$ cat src/rtl/complex_pkg.sv
// Shared definitions for the complex ALU pipeline: mode encodings and
// width helpers used by the datapath and the round/saturate stage.
package complex_pkg;

  typedef enum logic [1:0] {
    MODE_ADD  = 2'd0,
    MODE_SUB  = 2'd1,
    MODE_MUL  = 2'd2,
    MODE_CMAC = 2'd3
  } cal_mode_e;

  localparam int PIPE_STAGES = 3;

  // Accumulator wide enough that ACC_LEN worst-case conj products never wrap.
  function automatic int acc_width(input int d_width, input int acc_len);
    return 2 * d_width + 1 + $clog2(acc_len);
  endfunction

  function automatic int sat_hi(input int w);
    return (1 << (w - 1)) - 1;
  endfunction

  function automatic int sat_lo(input int w);
    return -(1 << (w - 1));
  endfunction

  // Half an output LSB at Q1.(w-1) after the product binary point.
  function automatic int rnd_bias(input int w);
    return 1 << (w - 2);
  endfunction

endpackage

$ cat src/rtl/cplx_rnd_sat.sv
// Round-half-up and saturate one wide component to D_WIDTH bits.
// When scale is low the value is only saturated (add/sub path).
module cplx_rnd_sat
  import complex_pkg::*;
#(
  parameter int D_WIDTH = 8,
  parameter int IN_W    = 21
) (
  input  logic signed [IN_W-1:0]    val,
  input  logic                      scale,
  output logic        [D_WIDTH-1:0] res,
  output logic                      ovf
);

  // One guard bit so the rounding bias can never wrap.
  localparam int EW = IN_W + 1;
  localparam logic signed [EW-1:0] BIAS = EW'(rnd_bias(D_WIDTH));
  localparam logic signed [EW-1:0] HI   = EW'(sat_hi(D_WIDTH));
  localparam logic signed [EW-1:0] LO   = EW'(sat_lo(D_WIDTH));

  logic signed [EW-1:0] ext, scaled;

  always_comb begin
    ext    = EW'(val);
    scaled = scale ? ((ext + BIAS) >>> (D_WIDTH - 1)) : ext;
    res    = scaled[D_WIDTH-1:0];
    ovf    = 1'b0;
    if (scaled > HI) begin
      res = HI[D_WIDTH-1:0];
      ovf = 1'b1;
    end else if (scaled < LO) begin
      res = LO[D_WIDTH-1:0];
      ovf = 1'b1;
    end
  end

endmodule

$ cat src/rtl/complex_alu_pipe.sv
// Three-stage complex ALU: add/sub/mul and a conj-multiply accumulate over
// ACC_LEN-beat frames, with a single global stall driven by output backpressure.
module complex_alu_pipe
  import complex_pkg::*;
#(
  parameter int D_WIDTH = 8,
  parameter int ACC_LEN = 16
) (
  input  logic               clk,
  input  logic               rst,
  input  logic [1:0]         cal_mode,
  input  logic               din_vld,
  output logic               din_rdy,
  input  logic [D_WIDTH-1:0] din_re_1,
  input  logic [D_WIDTH-1:0] din_im_1,
  input  logic [D_WIDTH-1:0] din_re_2,
  input  logic [D_WIDTH-1:0] din_im_2,
  output logic [D_WIDTH-1:0] dout_re,
  output logic [D_WIDTH-1:0] dout_im,
  output logic               dout_vld,
  input  logic               dout_rdy,
  output logic               dout_ovf
);

  localparam int W_ACC = acc_width(D_WIDTH, ACC_LEN);
  localparam int CNT_W = $clog2(ACC_LEN);
  localparam logic [CNT_W-1:0] LAST = CNT_W'(ACC_LEN - 1);

  logic                       en, accept;
  logic [PIPE_STAGES:1]       vld_pipe;

  cal_mode_e                  s1_mode;
  logic signed [D_WIDTH-1:0]  s1_re1, s1_im1, s1_re2, s1_im2;
  logic signed [2*D_WIDTH-1:0] p_rr, p_ii, p_ri, p_ir;
  logic signed [W_ACC-1:0]    t_re, t_im, sum_re, sum_im;
  logic signed [W_ACC-1:0]    acc_re, acc_im, s2_re, s2_im;
  logic                       s2_scale;
  logic [CNT_W-1:0]           cnt;
  logic [D_WIDTH-1:0]         rs_re, rs_im;
  logic                       ovf_re, ovf_im;

  // Whole pipe freezes only when a result is held by the consumer.
  assign en       = !(vld_pipe[PIPE_STAGES] && !dout_rdy);
  assign din_rdy  = en;
  assign accept   = din_vld && din_rdy;
  assign dout_vld = vld_pipe[PIPE_STAGES];

  assign p_rr = s1_re1 * s1_re2;
  assign p_ii = s1_im1 * s1_im2;
  assign p_ri = s1_re1 * s1_im2;
  assign p_ir = s1_im1 * s1_re2;

  always_comb begin
    t_re = '0;
    t_im = '0;
    case (s1_mode)
      MODE_ADD: begin
        t_re = W_ACC'(s1_re1) + W_ACC'(s1_re2);
        t_im = W_ACC'(s1_im1) + W_ACC'(s1_im2);
      end
      MODE_SUB: begin
        t_re = W_ACC'(s1_re1) - W_ACC'(s1_re2);
        t_im = W_ACC'(s1_im1) - W_ACC'(s1_im2);
      end
      MODE_MUL: begin
        t_re = W_ACC'(p_rr) - W_ACC'(p_ii);
        t_im = W_ACC'(p_ri) + W_ACC'(p_ir);
      end
      MODE_CMAC: begin
        t_re = W_ACC'(p_rr) + W_ACC'(p_ii);
        t_im = W_ACC'(p_ir) - W_ACC'(p_ri);
      end
      default: ;
    endcase
    sum_re = acc_re + t_re;
    sum_im = acc_im + t_im;
  end

  always_ff @(posedge clk) begin
    if (rst) begin
      vld_pipe <= '0;
      cnt      <= '0;
      acc_re   <= '0;
      acc_im   <= '0;
      dout_re  <= '0;
      dout_im  <= '0;
      dout_ovf <= 1'b0;
    end else if (en) begin
      vld_pipe[1] <= accept;
      if (accept) begin
        s1_mode <= cal_mode_e'(cal_mode);
        s1_re1  <= din_re_1;
        s1_im1  <= din_im_1;
        s1_re2  <= din_re_2;
        s1_im2  <= din_im_2;
      end

      vld_pipe[2] <= 1'b0;
      if (vld_pipe[1]) begin
        s2_scale <= (s1_mode == MODE_MUL) || (s1_mode == MODE_CMAC);
        if (s1_mode == MODE_CMAC && cnt != LAST) begin
          acc_re <= sum_re;
          acc_im <= sum_im;
          cnt    <= cnt + 1'b1;
        end else begin
          // Frame close or any other mode: emit and restart the frame.
          s2_re       <= (s1_mode == MODE_CMAC) ? sum_re : t_re;
          s2_im       <= (s1_mode == MODE_CMAC) ? sum_im : t_im;
          vld_pipe[2] <= 1'b1;
          acc_re      <= '0;
          acc_im      <= '0;
          cnt         <= '0;
        end
      end

      vld_pipe[3] <= vld_pipe[2];
      dout_ovf    <= vld_pipe[2] && (ovf_re || ovf_im);
      if (vld_pipe[2]) begin
        dout_re <= rs_re;
        dout_im <= rs_im;
      end
    end
  end

  cplx_rnd_sat #(.D_WIDTH(D_WIDTH), .IN_W(W_ACC)) u_rs_re (
    .val(s2_re), .scale(s2_scale), .res(rs_re), .ovf(ovf_re)
  );

  cplx_rnd_sat #(.D_WIDTH(D_WIDTH), .IN_W(W_ACC)) u_rs_im (
    .val(s2_im), .scale(s2_scale), .res(rs_im), .ovf(ovf_im)
  );

endmodule

$ cat config.mk
export PLATFORM = asap7
export DESIGN_NAME = complex_alu_pipe
export DESIGN_NICKNAME = d
export VERILOG_FILES = /design/src/rtl/complex_pkg.sv /design/src/rtl/cplx_rnd_sat.sv /design/src/rtl/complex_alu_pipe.sv
export SDC_FILE = /design/constraint.sdc
export NUM_CORES = 1
export LEC_CHECK = 0
export BUFFER_PORTS_ARGS = -buffer_cell BUFx2_ASAP7_75t_R
export CELL_PAD_IN_SITES_DETAIL_PLACEMENT = 0
export CELL_PAD_IN_SITES_GLOBAL_PLACEMENT = 1
export CORE_UTILIZATION = 45
export CORNER = TC
export DETAILED_ROUTE_END_ITERATION = 12
export GPL_ROUTABILITY_DRIVEN = 0
export PLACE_DENSITY_LB_ADDON = 0.1
export SYNTH_ARGS = -nofsm -noshare
export SYNTH_HDL_FRONTEND = slang
export SYNTH_HIERARCHICAL = 1
export SYNTH_MINIMUM_KEEP_SIZE = 0
export SYNTH_SLANG_ARGS = --single-unit
export TNS_END_PERCENT = 30
$ cat constraint.sdc
# times in ps, capacitances in fF
create_clock -name clk -period 1970 [get_ports clk]
set_input_delay 394 -clock clk [delete_from_list [all_inputs] [get_ports clk]]
set_output_delay 394 -clock clk [all_outputs]
set_load 1 [all_outputs]
==> summary.md <==
| Metric | Value |
|---|---|
| Antenna diodes | `0` |
| Slew HR | `25.5%` |
| CORE AREA | `745 um2` |
| Dpl cells | `3111` |
| Crit path DAT | `1702 ps` |
| CTS Hold Buffers Added | `0` |
| Largest net degree at the start of global routing | `60` |
| Layout Skew | `16.7 ps` |
| Residual DRC | `0` |
| Cts bufs inserted | `17` |
| Slew Limit Fails | `0` |
| Crit end category | `flip-flop` |
| Via density per instance | `7.89` |
| Initial core utilization | `45.3%` |
| Hold Path End | `s2_re[7]` |
| Die X | `29.4 um` |
| Die area | `863 um2` |
| Fmax | `618 MHz` |
| Minimum clock period | `1619 ps` |
| Syn Area/Cell | `0.114 um2` |
| Ys flop type | `DFFHQNx1` |
| FF-to-FF setup slack | `351 ps` |
| Final non-filler cell total | `3143` |
| Die Y | `29.4 um` |
| Most frequent CP cell | `FAx1` |
| Fin nets | `3148` |
| Post-CTS Resized | `0` |
| Crit path max fanout | `22` |
| H-tree depth | `4` |
| Final WL | `8490 um` |
| HP Class | `flip-flop to flip-flop` |
| Share of cells above drive strength 1 | `35.6%` |
| Post-synth cell types | `51` |
| Share of the yosys chip area belonging to registers | `12.4%` |
| Routed wl M4 | `569 um` |
| Reg2reg path depth | `35` |
| Vias in the first global route | `22950` |
| Wire length on M2 | `3200 um` |
| Register area | `41.7 um2` |
| M3 WL post-DR | `4530 um` |
| First-pass GRT wire length | `12800 um` |
| Syn Inst Count | `2954` |
| Filler instances | `4078` |
| Status | `completed` |
| Layout area overhead | `2.69%` |
| CTS max path bufs | `2` |
| Clock sink count | `143` |
| Critical path launch point type | `flip-flop` |
| Origin of the critical flop-to-flop path | `s1_im2[1]` |
| FFs w/ async S/R, synth | `0%` |
| Setup TNS | `0 ps` |
| Ys Warns | `34` |
| Vias | `24788` |
| DR WL/cell | `2.70 um` |
| Final HPWL DP | `6540 um` |
| Antenna Nets Post-Route | `0` |
| Hold path depth | `1` |
| Top routing layer in use | `M7` |
| Critical path class | `flip-flop to flip-flop` |
| #FFs+latches synth | `143` |
| Cell area after synthesis | `337 um2` |
| Boundary pin count | `57` |
| Most frequent cells in the layout | `477 x INVx1, 265 x NOR2x1, 233 x FAx1` |
| # rows | `101` |
| Clock Tree Root | `BUFx8` |
| Later-pin clock latency in the skew report | `91 ps` |
| Port Buf Inserts | `56` |
| Worst reg2reg path endpoint | `s2_im[19]` |
| Worst-path cell with the longest stage delay | `DFFHQNx1` |
| RSZ-0062 raised after global routing | `no` |
| CP peak stage delay | `124 ps` |
| Hold_sp | `s2_re[7]` |
| # Post-CTS Setup Buffers | `0` |
| DRT iter0 DRCs | `505` |
| Required time worst endpoint | `2053 ps` |
| MaxCap Viol Count | `0` |
| Final setup vio count | `0` |
| CTS clk-pin slew, worst paths | `14 ps` |
| Final period utilization | `82.2%` |
| CTS tree | `done` |
| Commonest non-fill, non-tap cell in the layout | `INVx1` |
| Area of the multi-input gates | `260 um2` |
| Endpoints failing hold | `0` |
| Overall global routing resource usage | `11.9%` |
| Grt ovf | `0` |
| Syn nets | `3225` |
| Initial DRT Pass Iterations | `4` |
| Worst-Margin Slew | `238 ps` |
## synth_stat cells (2+ instances only)
cell,number,area share (%)
OR5x1,13,0.45
OR3x1,92,2.4
BUFx3,6,0.16
INVx1,478,6.2
AO221x1,22,0.95
XOR2x2,60,2.9
OR4x2,3,0.10
OAI21x1,31,1.1
AND4x1,28,0.85
OR2x2,96,2.5
XNOR2x2,199,9.5
AND5x1,15,0.52
NOR2x1,265,6.9
NAND3x1,17,0.81
OA22x2,13,0.56
AO32x1,23,0.79
OR5x2,2,0.078
AOI221x1,6,0.36
AOI211x1,14,0.73
NOR3x1,7,0.33
AND2x2,156,4.0
OA211x2,121,4.2
BUFx2,182,3.9
OAI22x1,16,0.69
AND3x1,61,1.6
OR3x2,3,0.091
OA221x2,3,0.21
OR4x1,44,1.3
MAJx2,81,3.1
BUFx6f,5,0.22
AOI22x1,7,0.30
AO31x2,9,0.62
OA31x2,14,0.91
AND5x2,2,0.17
AO22x1,8,0.31
AND4x2,7,0.24
DFFHQNx1,143,12
AO21x1,192,5.0
OA21x2,110,3.3
NAND2x1,117,3.0
FAx1,233,14
AO211x2,13,0.90
AOI21x1,29,1.0
## logic make-up (layout without fill, tap and decap cells)
group / after synthesis / after routing / synth area share, %
AND/OR/NAND/NOR: 930 / 930 / 25.4
flip-flops: 143 / 143 / 12.4
XOR/XNOR: 261 / 261 / 12.4
buffers and inverters: 672 / 608 / 10.5
adder cells (fa/ha/maj): 314 / 314 / 17.2
AO/OA/AOI/OAI: 634 / 634 / 22.0
## stage by stage
stage | setup slack (ps) | instance area, um2 | utilization (%) | hold slack, ps
after floorplan | 577 | 337 | - | 51.4
after global placement | 378 | 338 | 45.4 | 52.7
after detailed placement | 358 | 338 | 45.4 | 53.3
after CTS | 348 | 347 | 46.5 | 53.3
after global routing | 288 | 347 | 46.5 | 55.3
final | 351 | 347 | 46.5 | 53.0
## worst max path at each step
stage,startpoint,endpoint,slack [ps],depth (start not counted)
6_report,s1_im2[1],s2_im[19],351,35
3_5_place_dp,s1_im2[1],s2_im[19],358,35
5_1_grt,s1_im2[1],s2_im[19],288,35
2_1_floorplan,s1_re1[0],s2_im[19],577,37
3_3_place_gp,s1_im2[1],s2_im[19],378,35
4_1_cts,s1_im2[1],s2_im[19],348,35
## per-layer routing
metal | track usage (%) | vias up
M7 | 0.129 | -
M6 | 0 | 2
M5 | 2.31 | 2
M4 | 1.88 | 120
M3 | 26.4 | 1195
M2 | 26.6 | 14401
M1 | - | 9068
## worst max-delay path, delay by kind of cell, from the launching register on
kind | cells | cell delay (ps)
buffers and inverters | 2 | 116
flip-flops | 1 | 124
XOR/XNOR | 3 | 142
AO/OA/AOI/OAI | 6 | 245
adder cells (fa/ha/maj) | 9 | 483
AND/OR/NAND/NOR | 15 | 500
## registers in the layout, indices dropped and copies added (netlist names)
register / count
acc_im: 21
s1_re2: 8
vld_pipe: 3
s1_im1: 8
s1_im2: 8
s2_re: 21
s1_mode: 2
dout_ovf: 1
cnt: 4
s1_re1: 8
s2_im: 21
dout_re: 8
acc_re: 21
s2_scale: 1
dout_im: 8
## final cells by class
cell class	instances	area share, %
Tap cell	253	2.13
Clock buffer	19	1.72
Multi-Input combinational cell	2139	75.1
Sequential cell	143	12.0
Inverter	479	6.06
Clock inverter	13	0.724
Timing Repair Buffer	97	2.23
Power is left out: the tool's default activity adds up to more than one toggle a clock period on the data nets, which glitch-free logic cannot reach.
